`src/rtl/serial_dac_pkg.sv`:
```
// Shared types and constants for the dual-lane serial DAC frame receiver.
// Frame layout: {cmd[3:0], addr[3:0], data[DATA_W-1:0]}, sent MSB first.
package serial_dac_pkg;

  localparam int DEF_DATA_W     = 16;
  localparam int DEF_FRAME_BITS = 24;

  typedef logic [3:0]            cmd_t;
  typedef logic [3:0]            addr_t;
  typedef logic [DEF_DATA_W-1:0] data_t;

  typedef struct packed {
    cmd_t  cmd;
    addr_t addr;
    data_t data;
  } frame_t;

  localparam cmd_t CMD_NOP    = 4'h0;
  localparam cmd_t CMD_WR_IN  = 4'h1;
  localparam cmd_t CMD_UPD    = 4'h2;
  localparam cmd_t CMD_WR_UPD = 4'h3;

  localparam addr_t ADDR_ALL = 4'hF;

  typedef enum logic [1:0] {
    ST_IDLE,
    ST_SHIFT,
    ST_CHECK
  } lane_st_e;

  function automatic logic frame_legal(
    input cmd_t  c,
    input addr_t a,
    input int    num_ch
  );
    return (c <= CMD_WR_UPD) &&
           ((a == ADDR_ALL) || (int'(a) < num_ch));
  endfunction

endpackage

```
`src/rtl/serial_lane_rx.sv`:
```
// One SPI lane deserializer: shifts bits on detected spi_clk rises and
// qualifies the frame when chip select returns high.
module serial_lane_rx
  import serial_dac_pkg::*;
#(
  parameter int NUM_CH     = 4,
  parameter int FRAME_BITS = DEF_FRAME_BITS
) (
  input  logic                  clk_i,
  input  logic                  rst_i,
  input  logic                  cs_fall_i,
  input  logic                  cs_rise_i,
  input  logic                  spi_rise_i,
  input  logic                  sdi_i,
  input  logic                  abort_i,
  output logic [FRAME_BITS-1:0] frame_word_o,
  output logic                  frame_valid_o,
  output logic                  frame_err_o
);

  localparam int CW = $clog2(FRAME_BITS + 1);

  lane_st_e              state_q;
  logic [FRAME_BITS-1:0] shift_q;
  logic [FRAME_BITS-1:0] word_q;
  logic [CW-1:0]         cnt_q;
  logic                  ovr_q;
  logic                  valid_q;
  logic                  err_q;
  logic                  legal_w;
  logic                  full_w;

  assign legal_w = frame_legal(shift_q[FRAME_BITS-1 -: 4],
                               shift_q[FRAME_BITS-5 -: 4],
                               NUM_CH);
  assign full_w  = (cnt_q == CW'(FRAME_BITS));

  always_ff @(posedge clk_i or posedge rst_i) begin
    if (rst_i) begin
      state_q <= ST_IDLE;
      shift_q <= '0;
      word_q  <= '0;
      cnt_q   <= '0;
      ovr_q   <= 1'b0;
      valid_q <= 1'b0;
      err_q   <= 1'b0;
    end else begin
      valid_q <= 1'b0;
      err_q   <= 1'b0;
      // DAC soft reset silently drops whatever was in flight
      if (abort_i) begin
        state_q <= ST_IDLE;
      end else begin
        unique case (state_q)
          ST_IDLE: begin
            if (cs_fall_i) begin
              shift_q <= '0;
              cnt_q   <= '0;
              ovr_q   <= 1'b0;
              state_q <= ST_SHIFT;
            end
          end
          ST_SHIFT: begin
            if (spi_rise_i) begin
              if (full_w) begin
                ovr_q <= 1'b1;
              end else begin
                shift_q <= {shift_q[FRAME_BITS-2:0], sdi_i};
                cnt_q   <= cnt_q + 1'b1;
              end
            end
            if (cs_rise_i) begin
              state_q <= ST_CHECK;
            end
          end
          ST_CHECK: begin
            if (full_w && !ovr_q && legal_w) begin
              valid_q <= 1'b1;
              word_q  <= shift_q;
            end else begin
              err_q <= 1'b1;
            end
            state_q <= ST_IDLE;
          end
          default: state_q <= ST_IDLE;
        endcase
      end
    end
  end

  assign frame_word_o  = word_q;
  assign frame_valid_o = valid_q;
  assign frame_err_o   = err_q;

endmodule

```
`src/rtl/serial_dac_frame_rx.sv`:
```
// Dual-lane serial DAC receiver modelling the DAC input/output register map.
// Optional SERIAL_DAC_FRAME_CNT_EN adds per-lane accepted-frame counters.
module serial_dac_frame_rx
  import serial_dac_pkg::*;
#(
  parameter int NUM_CH     = 4,
  parameter int DATA_W     = DEF_DATA_W,
  parameter int FRAME_BITS = DEF_FRAME_BITS
) (
  input  logic                         sysclk,
  input  logic                         reset,
  input  logic                         cs_n_i,
  input  logic                         spi_clk_i,
  input  logic                         sdi0_i,
  input  logic                         sdi1_i,
  input  logic                         ldac_n_i,
  input  logic                         reset_dac_i,
  output logic [2*NUM_CH*DATA_W-1:0]   dac_code_o,
  output logic [1:0]                   frame_valid_o,
  output logic [2*FRAME_BITS-1:0]      frame_word_o,
  output logic [1:0]                   frame_err_o
`ifdef SERIAL_DAC_FRAME_CNT_EN
  ,
  output logic [31:0]                  frame_cnt_o
`endif
);

  // bit order: cs, spi, sdi0, sdi1, ldac, reset_dac
  logic [5:0] in_w;
  logic [5:0] s1_q;
  logic [5:0] s2_q;
  logic [5:0] prev_q;

  assign in_w = {reset_dac_i, ldac_n_i, sdi1_i,
                 sdi0_i, spi_clk_i, cs_n_i};

  // Idle-low reset values keep a held-low cs/ldac from looking like a fall
  always_ff @(posedge sysclk or posedge reset) begin
    if (reset) begin
      s1_q   <= '0;
      s2_q   <= '0;
      prev_q <= '0;
    end else begin
      s1_q   <= in_w;
      s2_q   <= s1_q;
      prev_q <= s2_q;
    end
  end

  logic cs_fall_w;
  logic cs_rise_w;
  logic spi_rise_w;
  logic ldac_fall_w;
  logic rdac_w;

  assign cs_fall_w   = ~s2_q[0] &  prev_q[0];
  assign cs_rise_w   =  s2_q[0] & ~prev_q[0];
  assign spi_rise_w  =  s2_q[1] & ~prev_q[1];
  assign ldac_fall_w = ~s2_q[4] &  prev_q[4];
  assign rdac_w      =  s2_q[5];

  logic [1:0][FRAME_BITS-1:0] word_w;
  logic [1:0]                 valid_w;
  logic [1:0]                 err_w;

  for (genvar g = 0; g < 2; g++) begin : g_lane
    serial_lane_rx #(
      .NUM_CH     (NUM_CH),
      .FRAME_BITS (FRAME_BITS)
    ) u_lane (
      .clk_i         (sysclk),
      .rst_i         (reset),
      .cs_fall_i     (cs_fall_w),
      .cs_rise_i     (cs_rise_w),
      .spi_rise_i    (spi_rise_w),
      .sdi_i         (s2_q[2+g]),
      .abort_i       (rdac_w),
      .frame_word_o  (word_w[g]),
      .frame_valid_o (valid_w[g]),
      .frame_err_o   (err_w[g])
    );
  end

  logic [1:0][NUM_CH-1:0][DATA_W-1:0] in_q;
  logic [1:0][NUM_CH-1:0][DATA_W-1:0] in_d;
  logic [1:0][NUM_CH-1:0][DATA_W-1:0] out_q;
  logic [1:0][NUM_CH-1:0][DATA_W-1:0] out_d;

  always_comb begin
    cmd_t              cmd;
    addr_t             addr;
    logic [DATA_W-1:0] data;
    in_d  = in_q;
    out_d = out_q;
    cmd   = CMD_NOP;
    addr  = '0;
    data  = '0;
    for (int l = 0; l < 2; l++) begin
      cmd  = word_w[l][FRAME_BITS-1 -: 4];
      addr = word_w[l][FRAME_BITS-5 -: 4];
      data = word_w[l][DATA_W-1:0];
      for (int c = 0; c < NUM_CH; c++) begin
        if (valid_w[l] &&
            (addr == ADDR_ALL || addr == addr_t'(c))) begin
          case (cmd)
            CMD_WR_IN: in_d[l][c] = data;
            CMD_UPD:   out_d[l][c] = in_q[l][c];
            CMD_WR_UPD: begin
              in_d[l][c]  = data;
              out_d[l][c] = data;
            end
            default: ;
          endcase
        end
      end
    end
    // LDAC transfers the post-write input value
    if (ldac_fall_w) begin
      out_d = in_d;
    end
    if (rdac_w) begin
      in_d  = '0;
      out_d = '0;
    end
  end

  always_ff @(posedge sysclk or posedge reset) begin
    if (reset) begin
      in_q  <= '0;
      out_q <= '0;
    end else begin
      in_q  <= in_d;
      out_q <= out_d;
    end
  end

`ifdef SERIAL_DAC_FRAME_CNT_EN
  logic [1:0][15:0] cnt_q;

  always_ff @(posedge sysclk or posedge reset) begin
    if (reset) begin
      cnt_q <= '0;
    end else if (rdac_w) begin
      cnt_q <= '0;
    end else begin
      for (int l = 0; l < 2; l++) begin
        if (valid_w[l]) begin
          cnt_q[l] <= cnt_q[l] + 16'd1;
        end
      end
    end
  end

  assign frame_cnt_o = cnt_q;
`endif

  assign dac_code_o    = out_q;
  assign frame_valid_o = valid_w;
  assign frame_word_o  = word_w;
  assign frame_err_o   = err_w;

endmodule

```
`config.mk`:
```
export PLATFORM = ihp-sg13g2
export DESIGN_NAME = serial_dac_frame_rx
export DESIGN_NICKNAME = d
export VERILOG_FILES = /design/src/rtl/serial_dac_pkg.sv /design/src/rtl/serial_lane_rx.sv /design/src/rtl/serial_dac_frame_rx.sv
export SDC_FILE = /design/constraint.sdc
export NUM_CORES = 1
export LEC_CHECK = 0
export BUFFER_PORTS_ARGS = -buffer_cell sg13g2_buf_4
export CORE_ASPECT_RATIO = 1.25
export CORE_UTILIZATION = 45
export CTS_BUF_LIST = sg13g2_buf_8
export DETAILED_ROUTE_END_ITERATION = 12
export PLACE_DENSITY = 0.74
export SLEW_MARGIN = 40
export SYNTH_ARGS = -nofsm -noshare
export SYNTH_HDL_FRONTEND = slang
export SYNTH_SLANG_ARGS = --single-unit
```
`constraint.sdc`:
```
create_clock -name sysclk -period 8.1 [get_ports sysclk]
set_clock_uncertainty 0.1 [all_clocks]
set_input_delay 0.405 -clock sysclk [delete_from_list [all_inputs] [get_ports sysclk]]
set_output_delay 0.405 -clock sysclk [all_outputs]
set_load 0.01 [all_outputs]
```
# Word-level counts from Yosys, hierarchy flattened
# Cells that the tools add are included.
# classes
n_reduce_logical	60
muxes	74
magnitude_cmp	4
bitwise_logic	9
n_addsub	2
eq_ne	34
# ops
op	n
$mux W128	3
$mux W16	24
$pmux W16 S2	8
$mux W24	5
$pmux W24 S2	2
$eq A4 B2 Y1 const B	8
$mux W5	5
$reduce_bool A3 Y1	8
$pmux W5 S2	2
$reduce_and A2 Y1	10
$reduce_and A5 Y1	4
$mux W1	17
$eq A4 B1 Y1 const B	4
$eq A4 B4 Y1 const B	4
$logic_and A1 B1 Y1	14
$ne A3 B3 Y1 const B	4
$add A5 B1 Y5 const B	2
$eq A5 B5 Y1 const B	2
$logic_or A1 B1 Y1	10
$ne A2 B2 Y1 const B	5
$le A4 B2 Y1 const B	2
$logic_not A4 Y1	2
$lt A4 B3 Y1 const B	2
$mux W2	4
13 further kinds	32
# totals
inputBits	8
word_cells	216
ff_bits	389
out_inout_bits	180

# Longest topological paths before layout
# Gate-level depths: netlist of the first run.
# depth
word_depth	7
depth_mapped	10
ltp_nobuf	5

# Cells and area by module
# From an unflattened synthesis of the first run, not the netlist that was laid out.
# unflattened
hier_cells	1873
area_unflattened_um2	35709.2
# by_module_without_submodules
mod	area_each_um2	seq_area_each_um2	n_inst	cells_per_inst
serial_dac_frame_rx	26622.7	13276.0	1	1443
serial_lane_rx	4543.3	2841.4	2	215

# Least setup slack after synthesis of the first run
# No wires, ideal clock.
# synth_timing
path_type	reg-to-reg
start	reg s2_q[5]
end	reg g_lane[1].u_lane.cnt_q[4]
setup_time_ps	117
arrival_time_ps	1002
n_path_buf	3
path_stages_with_launch	9
period_less_slack_ps	1219
path_slack_ps	6881
t_required_ps	7883
cell_sequence	dfrbpq_1 -> buf_16 -> or2_1 -> buf_4 -> nor3_2 -> nand2_2 -> buf_8 -> or4_1 -> nand2_1
# synth_via
elab_chain_cells	2
# synth_lines
item	line_no	rtl
start, declared	serial_dac_frame_rx.sv:31	logic [5:0] s2_q;
start signal, assigned	serial_dac_frame_rx.sv:45	s2_q <= s1_q;
$not A1 Y1 (no line)	--	
$reduce_and A5 Y1 (no line)	--	
end signal, assigned	serial_lane_rx.sv:69	cnt_q <= cnt_q + 1'b1;
end, declared	serial_lane_rx.sv:26	logic [CW-1:0] cnt_q;
# No other way between the ends.
# A chain may end at the register's enable or synchronous reset.

# Worst setup path in the final report of the first run
# layout_timing
start	reg s2_q[5]
end	reg out_q, in the netlist dac_code_o[43]
# layout_via
elab_chain_cells	2
elab_cells_between_ends	4
cone_classes	mux: 1; reduce/logical: 3
# layout_lines
item	line_no	rtl
$reduce_bool A4 Y1 (no line) / $reduce_bool A3 Y1 (equally long branches)	--	
$reduce_and A2 Y1 (no line)	--	
end signal, assigned	serial_dac_frame_rx.sv:133	out_q <= out_d;
end, declared	serial_dac_frame_rx.sv:86	logic [1:0][NUM_CH-1:0][DATA_W-1:0] out_q;
# Several ways; a longest one is shown, not always the timed one.

==> results.toml, run 1 <==
[cells_and_area]
seq_area_um2 = 19000
multiInputGateArea_um2 = 13000
drive_gt1_frac = 0.101
fin_util = 0.493
fillers = 4612
area_growth_pct = 8.81
diodes = 0
fin_nets = 2595
fin_cells = 2593
fin_area_um2 = 39900

[sta]
hold_viol_final = 0
fin_setup_tns_ns = 0
max_slew_margin = 0.738
max_clock_freq_mhz = 432
period_minus_slack_ns = 2.31
drv_slew = 0
holdWs_ns = 0.0848
setup_viol = 0
tightest_slew_ns = 0.656
finalWorstSetupSlack_ns = 5.79
rsz0062_at_grt = "false"
drv_fanout = 0
fin_crit_sh = 0.286

[worst_setup_path]
crit_top_cell = "buf_1"
r2r-end = "dac_code_o[43]"
reg2reg_slack_ns = 5.79
required_ns = 8.19
worstSetupStartpointType = "register"
worst_path_max_delay_cell = "a21oi_1"
critPathTopFamily = "buffers and inverters"
cp_max_fo = 8
regToRegStartpoint = "s2_q[5]"
worstPathArrival_ns = 2.40
cp-end-kind = "register"
path_buf_inv = 7
crit_chain = "a21oi_1 -> buf_1 -> buf_1 -> buf_1 -> buf_1 -> buf_1 -> buf_1 -> buf_1 -> nand3_1 -> nand4_1"
r2r_cells = 10
critical-path-max-stage-delay_ns = 0.31
worstSetupPathType = "reg -> reg"

[detailed_routing]
postRouteAntennaNets = 0
wl_per_cell_um = 32.8
drt-metal2-wl_um = 39900
vias = 18000
avgViaCountPerCell = 6.94
drcViolationCount = 0
drtIter0Drc = 1270
wl_metal3_um = 37100
drt_wl_total_um = 85000
firstDrtPassIters = 5
wl_metal4_um = 7890

[clock_tree]
cts_setup_buffers = 0
clockBufferDepth = 3
numCtsBuffers = 58
cts.repair.resized = 0
insertion_delay_ns = 0.31
cts_sinks = 387
htree_levels = 3
hold_buffers = 0
cts_tree = "built"
root_buffer = "buf_8"
clkTransAtPathRegs_ns = 0.03

[yosys]
ys.flop_type = "dfrbpq_1"
synth_most_common_cell = "nand3_1"
ys_ff_latch = 387
yosysTopAreaCellShare = 0.517
synth_cells = 2254
ys_types = 34
synth_common_cells = "nand3_1, dfrbpq_1, nand2_1"
ys_seq_area_frac = 0.517
synthTopCellsByArea = "dfrbpq_1, nand3_1, nand2_1"
ys_warn_count = 1
netlist.top_cell.by_area = "dfrbpq_1"
syn_area_per_cell_um2 = 16.3
synth_fp_nets = 2262
syn_area_um2 = 36700

[global_route]
grt_use_total = 0.106
overflow = 0
grt_pass1_vias = 17400
grt_max_degree = 9
antenna_found_initial = 0
grt_pass1_wl_um = 129000

[pwr]
p_per_area_nw_per_um2 = 94.0
vdd_drop_max_v = 0.00212
p_leak_nw = 2790
total_power_mw = 3.75

[place]
routabilityCongestion = 0.573
post-place-ws_ns = 5.78
dp_hpwl_um = 67000
place_inst = 2527
portBuffers = 187
placed_area_um2 = 38400

[die]
coreArea_um2 = 80900
ios = 188
initial_utilization = 0.453
chipHeight_um = 354
tap_cells = 0
rows = 84
die-area_um2 = 103000
dieWidth_um = 290

[job]
maxCapViolations = 0

[min_path]
min_path_cells = 1
worstHoldStart = "sdi0_i"
worstHoldEndpoint = "s1_q[2]"
hold_class = "in -> reg"

[run_status]
status = "finished, final reports clean"
==> how the worst max path moves through the flow <==
stage	end	slack [ns]	startpoint	depth (start not counted)
detailed placement	dac_code_o[91]	5.78	reset	9
global placement	dac_code_o[91]	5.81	reset	9
floorplan	dac_code_o[0]	0.88	reset	1
CTS	dac_code_o[43]	5.81	s2_q[5]	10
finish	dac_code_o[43]	5.79	s2_q[5]	10
global route	dac_code_o[43]	5.62	s2_q[5]	10
==> worst reg2reg max path, stage delays in order (launching register included) <==
cell and delay [ns]:
dfrbpq_1 0.25, a21oi_1 0.31, buf_1 0.28, buf_1 0.23, buf_1 0.19, buf_1 0.17
buf_1 0.16, buf_1 0.14, buf_1 0.17, nand3_1 0.12, nand4_1 0.07
==> layer usage <==
layer   part of all wire  track usage
Metal3              0.44        0.162
Metal5            0.0012            0
Metal4             0.093       0.0137
Metal2              0.47        0.261
==> kinds of logic (layout without fill, tap and decap cells) <==
group           after synthesis  count (layout)  share of synthesized area
compound gates              368             368                     0.0932
xor+xnor                      4               4                    0.00158
buf+inv                     471             810                      0.127
flops                       387             387                      0.517
mux                          64              64                     0.0317
simple gates                960             960                      0.229
==> registers in the layout (all words and copies together), names as in the netlist <==
register,flops
prev_q,3
g_lane.u_lane.state_q,4
s1_q,6
g_lane.u_lane.frame_err_o,2
g_lane.u_lane.cnt_q,10
g_lane.u_lane.frame_valid_o,2
g_lane.u_lane.frame_word_o,48
g_lane.u_lane.shift_q,48
g_lane.u_lane.ovr_q,2
in_q,128
dac_code_o,128
s2_q,6
==> report_power, final <==
group	internal, mW	switching (mW)	total, mW
Clock	0.591	0.486	1.08
Sequential	2.59	0.00374	2.59
Combinational	0.0165	0.0631	0.0800
==> cells in the final DEF (no fill, tap or decap) <==
| cell | Yosys | routed |
|---|---|---|
| xor2_1 | 2 | 2 |
| nand2_1 | 338 | 338 |
| nor2_1 | 7 | 7 |
| a22oi_1 | 33 | 33 |
| buf_4 | 50 | 187 |
| nand2_2 | 2 | 2 |
| o21ai_1 | 229 | 229 |
| and3_1 | 7 | 7 |
| or2_1 | 4 | 4 |
| nor4_1 | 2 | 2 |
| nand3b_1 | 2 | 2 |
| nor2b_1 | 33 | 33 |
| nor2_2 | 2 | 2 |
| nand4_1 | 119 | 119 |
| nor3_1 | 15 | 15 |
| a21oi_2 | 2 | 2 |
| inv_1 | 221 | 221 |
| buf_8 | 65 | 65 |
| a21o_1 | 1 | 1 |
| and4_1 | 1 | 1 |
| a221oi_1 | 1 | 1 |
| inv_4 | 0 | 1 |
| nor3_2 | 4 | 4 |
| nand2b_1 | 4 | 4 |
| mux2_1 | 64 | 64 |
| dfrbpq_1 | 387 | 387 |
| buf_1 | 70 | 336 |
| a21oi_1 | 102 | 102 |
| or4_1 | 3 | 3 |
| or3_1 | 4 | 4 |
| and2_1 | 16 | 16 |
| xnor2_1 | 2 | 2 |
| nand3_1 | 397 | 397 |
==> layout make-up <==
class / count / area share
multi-input combinational: 1396 / 0.327
inverter: 221 / 0.0301
timing repair buffer: 523 / 0.129
clock buffer: 65 / 0.0384
clock inverter: 1 / 0.000273
sequential: 387 / 0.475
Note: power is estimated with default switching activity, not from simulation.
==> run 2: changes to the inputs <==
--- a/config.mk
+++ b/config.mk
@@ -10,7 +10,7 @@
 export CORE_UTILIZATION = 45
 export CTS_BUF_LIST = sg13g2_buf_8
 export DETAILED_ROUTE_END_ITERATION = 12
-export PLACE_DENSITY = 0.74
+export PLACE_DENSITY = 0.76
 export SLEW_MARGIN = 40
 export SYNTH_ARGS = -nofsm -noshare
 export SYNTH_HDL_FRONTEND = slang
==> constraint.sdc (replaced) <==
create_clock -name sysclk -period 2 [get_ports sysclk]
set_clock_uncertainty 0.1 [all_clocks]
set_input_delay 0.1 -clock sysclk [delete_from_list [all_inputs] [get_ports sysclk]]
set_output_delay 0.1 -clock sysclk [all_outputs]
set_load 0.01 [all_outputs]
==> run 2 against run 1 <==
Effect of this change: sequential share of layout area is 0.60 points lower; maximum frequency is 25% higher; largest cell class unchanged; hold slack better by 0.0084 ns; first-iteration DRC count is 11% higher; total power grew to 4.1 times the previous value; combinational power grew to 4.4 times the previous value; critical endpoint is now in_q[90]; cell count is 1.7% higher; sequential cell count stayed put; non-clock buffer count is 44 higher; clock-buffer cell count is 1 higher; clock power grew to 4.0 times the previous value; highest routed layer unchanged.
==> results.toml, run 2 (synthesized netlist as in run 1, its figures left out) <==
[sta]
drv_fanout = 0
period_minus_slack_ns = 1.86
holdWs_ns = 0.0931
fin_setup_tns_ns = 0
max_clock_freq_mhz = 539
setup_viol = 0
tightest_slew_ns = 0.525
hold_viol_final = 0
fin_crit_sh = 0.928
rsz0062_at_grt = "false"
drv_slew = 0
max_slew_margin = 0.791

[die]
dieWidth_um = 290
tap_cells = 0
chipHeight_um = 354
die-area_um2 = 103000
coreArea_um2 = 80900
ios = 188
initial_utilization = 0.453
rows = 84

[worst_setup_path]
worst_path_max_delay_cell = "nor3_1"
worstPathArrival_ns = 1.93
cp-startpoint = "g_lane[1].u_lane.frame_word_o[18]"
required_ns = 2.08
reg2reg_slack_ns = 0.14
cp-end-kind = "register"
worstSetupStartpointType = "register"
crit_chain = "buf_1 -> nand3_1 -> and2_1 -> nor3_1 -> buf_2 -> buf_1 -> buf_1 -> nand2_1 -> a21oi_1"
r2r_cells = 9
r2r-end = "in_q[90]"
critical-path-max-stage-delay_ns = 0.28
cp_max_fo = 8
regToRegStartpoint = "g_lane[1].u_lane.frame_word_o[18]"
crit_top_cell = "buf_1"
worstSetupPathType = "reg -> reg"

[detailed_routing]
avgViaCountPerCell = 6.86
wl_per_cell_um = 32.4
firstDrtPassIters = 5
wl_metal3_um = 37200
postRouteAntennaNets = 0
drt_wl_total_um = 85500
vias = 18100
drt-metal2-wl_um = 40800
highest_layer = "Metal5"
drcViolationCount = 0
drtIter0Drc = 1404
wl_metal4_um = 7440

[clock_tree]
root_buffer = "buf_8"
hold_buffers = 7
clockBufferDepth = 3
cts.repair.resized = 0
cts_setup_buffers = 0
numCtsBuffers = 58
cts_sinks = 387
htree_levels = 3
insertion_delay_ns = 0.32
cts_tree = "built"
clkTransAtPathRegs_ns = 0.04

[pwr]
p_clk_frac = 0.287
vdd_drop_max_v = 0.0125
p_per_area_nw_per_um2 = 376
p_sw_mw = 2.22
p_leak_nw = 2770
internal-power_mw = 13.0
seqPwrFrac = 0.690
switching_share = 0.146
combPwrFrac = 0.023

[global_route]
antenna_found_initial = 0
grt_pass1_vias = 17300
grt_max_degree = 9
grt_pass1_wl_um = 129000
overflow = 0
grt_use_total = 0.107

[cells_and_area]
drive_gt1_frac = 0.112
final_cell_mix = "nand3_1, dfrbpq_1, buf_1"
fillers = 4572
fin_cells = 2638
seq_area_um2 = 19000
layout_commonest_cell = "nand3_1"
diodes = 0
fin_nets = 2639
area_growth_pct = 10.2
fin_area_um2 = 40400
fin_util = 0.499
multiInputGateArea_um2 = 13000

[run_status]
status = "finished, final reports clean"

[job]
maxCapViolations = 0

[place]
routabilityCongestion = 0.590
portBuffers = 187
place_inst = 2564
placed_area_um2 = 38700
dp_hpwl_um = 66900

[min_path]
hold_class = "reg -> reg"
worstHoldStart = "s1_q[0]"
worstHoldEndpoint = "s2_q[0]"
min_path_cells = 0
-- run 2: changes by cell type in the layout (fill, tap and decap cells not counted), sizes merged --
cell,change
buf,+38
dlygate4sd3,+7
-- run 2: worst max-delay path by stage --
| stage | endpoint | slack, ns | depth (start not counted) |
|---|---|---|---|
| after floorplan | dac_code_o[0] | 0.74 | 1 |
| after global placement | dac_code_o[89] | 0.28 | 9 |
| after detailed placement | in_q[90] | 0.23 | 9 |
| after CTS | in_q[90] | 0.20 | 9 |
| after global routing | in_q[90] | 0.05 | 9 |
| final | in_q[90] | 0.14 | 9 |
-- run 2: layer usage --
metal	vias up	global-route usage
Metal3	885	0.161
Metal2	8510	0.265
Metal4	18	0.0119
Metal5	-	0
Metal1	8680	-
-- run 2: critical path, delay by kind of cell (launching register included) --
kind,cells,cell delay (ns)
AOI/OAI and AO/OA,1,0.09
buffers and inverters,4,0.69
DFF,1,0.23
and+or+nand+nor,4,0.63
-- run 2: area by class of cell --
cell class,instances,share of cell area
clock buffers,66,0.0385
inverters,221,0.0301
clock inverters,1,0.000180
repair buffers,567,0.139
flip-flops and latches,387,0.469
multi-input cells,1396,0.323
-- run 2: power groups by stage --
stage | combinational [mW] | clock (mW) | sequential, mW
4_1_cts | 0.347 | 4.38 | 10.5
3_5_place_dp | 0.337 | 0 | 10.6
3_3_place_gp | 0.325 | 0 | 10.6
5_1_grt | 0.382 | 4.65 | 10.5
2_1_floorplan | 0.233 | 0 | 10.6
6_report | 0.350 | 4.37 | 10.5
-- run 2: through the flow --
| stage | setup slack (ns) | power (mW) |
|---|---|---|
| 2_1_floorplan | 0.743 | 10.8 |
| 3_3_place_gp | 0.277 | 10.9 |
| 3_5_place_dp | 0.229 | 10.9 |
| 4_1_cts | 0.202 | 15.2 |
| 5_1_grt | 0.0471 | 15.5 |
| 6_report | 0.144 | 15.2 |
==> run 3: changes to the inputs <==
--- a/config.mk
+++ b/config.mk
@@ -10,6 +10,7 @@
 export CORE_UTILIZATION = 45
 export CTS_BUF_LIST = sg13g2_buf_8
 export DETAILED_ROUTE_END_ITERATION = 12
+export HOLD_SLACK_MARGIN = 0.12
 export PLACE_DENSITY = 0.76
 export SLEW_MARGIN = 40
 export SYNTH_ARGS = -nofsm -noshare
==> run 3 against run 2 <==
Effect of this change: first-iteration DRC count rose by 1.2%; clock power barely moved; total power rose by 0.11%; largest power group unchanged.
==> results.toml, run 3 (synthesized netlist as in run 1, its figures left out) <==
[run_status]
status = "finished, final reports clean"

[pwr]
p_per_area_nw_per_um2 = 376
vdd_drop_max_v = 0.0125
total_power_mw = 15.2
p_leak_nw = 2770

[detailed_routing]
wl_per_cell_um = 32.4
drcViolationCount = 0
vias = 18200
drtIter0Drc = 1421
postRouteAntennaNets = 0
avgViaCountPerCell = 6.89
drt_wl_total_um = 85700
firstDrtPassIters = 5

[cells_and_area]
final_cell_mix = "nand3_1, dfrbpq_1, buf_1"
fillers = 4571
layout_commonest_cell = "nand3_1"
area_growth_pct = 10.5
fin_area_um2 = 40500
fin_nets = 2646
fin_util = 0.501
drive_gt1_frac = 0.112
diodes = 0

[min_path]
min_path_cells = 0
worstHoldEndpoint = "prev_q[0]"
worstHoldStart = "s2_q[0]"
hold_class = "reg -> reg"

[worst_setup_path]
worstSetupPathType = "reg -> reg"
r2r_cells = 9
worstSetupStartpointType = "register"
cp-end-kind = "register"
worstPathArrival_ns = 1.91
regToRegStartpoint = "g_lane[1].u_lane.frame_word_o[18]"
required_ns = 2.08
reg2reg_slack_ns = 0.17
r2r-end = "in_q[90]"
cp_max_fo = 8

[sta]
drv_slew = 0
fin_setup_tns_ns = 0
period_minus_slack_ns = 1.83
setup_viol = 0
fin_crit_sh = 0.914
max_clock_freq_mhz = 547
rsz0062_at_grt = "false"
max_slew_margin = 0.790
hold_viol_final = 0
drv_fanout = 0
tightest_slew_ns = 0.527
holdWs_ns = 0.126

[clock_tree]
root_buffer = "buf_8"
htree_levels = 3
hold_buffers = 14
cts.repair.resized = 0
insertion_delay_ns = 0.32
cts_setup_buffers = 0
numCtsBuffers = 58
cts_tree = "built"
cts_sinks = 387
clkTransAtPathRegs_ns = 0.04
clockBufferDepth = 3

[global_route]
grt_pass1_vias = 17400
grt_use_total = 0.107
grt_pass1_wl_um = 129000
overflow = 0
antenna_found_initial = 0
grt_max_degree = 9

[die]
tap_cells = 0
initial_utilization = 0.453
ios = 188
chipHeight_um = 354
die-area_um2 = 103000
coreArea_um2 = 80900
rows = 84
dieWidth_um = 290

[place]
portBuffers = 187
placed_area_um2 = 38700
routabilityCongestion = 0.590
dp_hpwl_um = 66900

[job]
maxCapViolations = 0
[run 3: cell types whose count changed in the layout (fill, tap and decap cells not counted)]
cell and delta:
dlygate4sd3_1 +7
[run 3: area by class of cell]
class                      instances  area (um2)  share of cell area
clock buffer                      66        1560              0.0384
inverter                         221        1220              0.0300
clock inverter                     1        7.26            0.000179
sequential                       387       19000               0.468
timing repair buffer             574        5740               0.142
multi-input combinational       1396       13000               0.322
[run 3: how the worst max path moves through the flow]
stage                                            startpoint              to  slack (ns)
final                     g_lane[1].u_lane.frame_word_o[18]        in_q[90]        0.17
after global routing      g_lane[1].u_lane.frame_word_o[19]        in_q[90]        0.05
after CTS                 g_lane[1].u_lane.frame_word_o[19]        in_q[90]        0.20
after detailed placement  g_lane[1].u_lane.frame_word_o[18]        in_q[90]        0.23
after global placement    g_lane[1].u_lane.frame_word_o[17]  dac_code_o[89]        0.28
after floorplan                                       reset   dac_code_o[0]        0.74
[run 3: worst max-delay path: stages (launching register included)]
cell and delay (ns):
dfrbpq_1 0.23, buf_1 0.15, nand3_1 0.14, and2_1 0.11
nor3_1 0.26, buf_2 0.19, buf_1 0.15, buf_1 0.19
nand2_1 0.10, a21oi_1 0.09
[run 3: layer usage]
metal | global-route usage | vias to the layer above | routed length (um)
Metal5 | 0 | - | 132
Metal3 | 0.161 | 910 | 37300
Metal4 | 0.0119 | 22 | 7290
Metal1 | - | 8696 | -
Metal2 | 0.266 | 8602 | 41000
[run 3: power by group]
part | switching, mW | total, mW | internal [mW]
registers | 0.0137 | 10.5 | 10.5
clock network | 1.95 | 4.38 | 2.43
logic | 0.265 | 0.359 | 0.0939
[run 3: through the flow]
step,cells,setup slack (ns)
after floorplan,2254,0.743
after global placement,2564,0.277
after detailed placement,2564,0.229
after CTS,2645,0.202
after global routing,2645,0.0471
final,2645,0.172
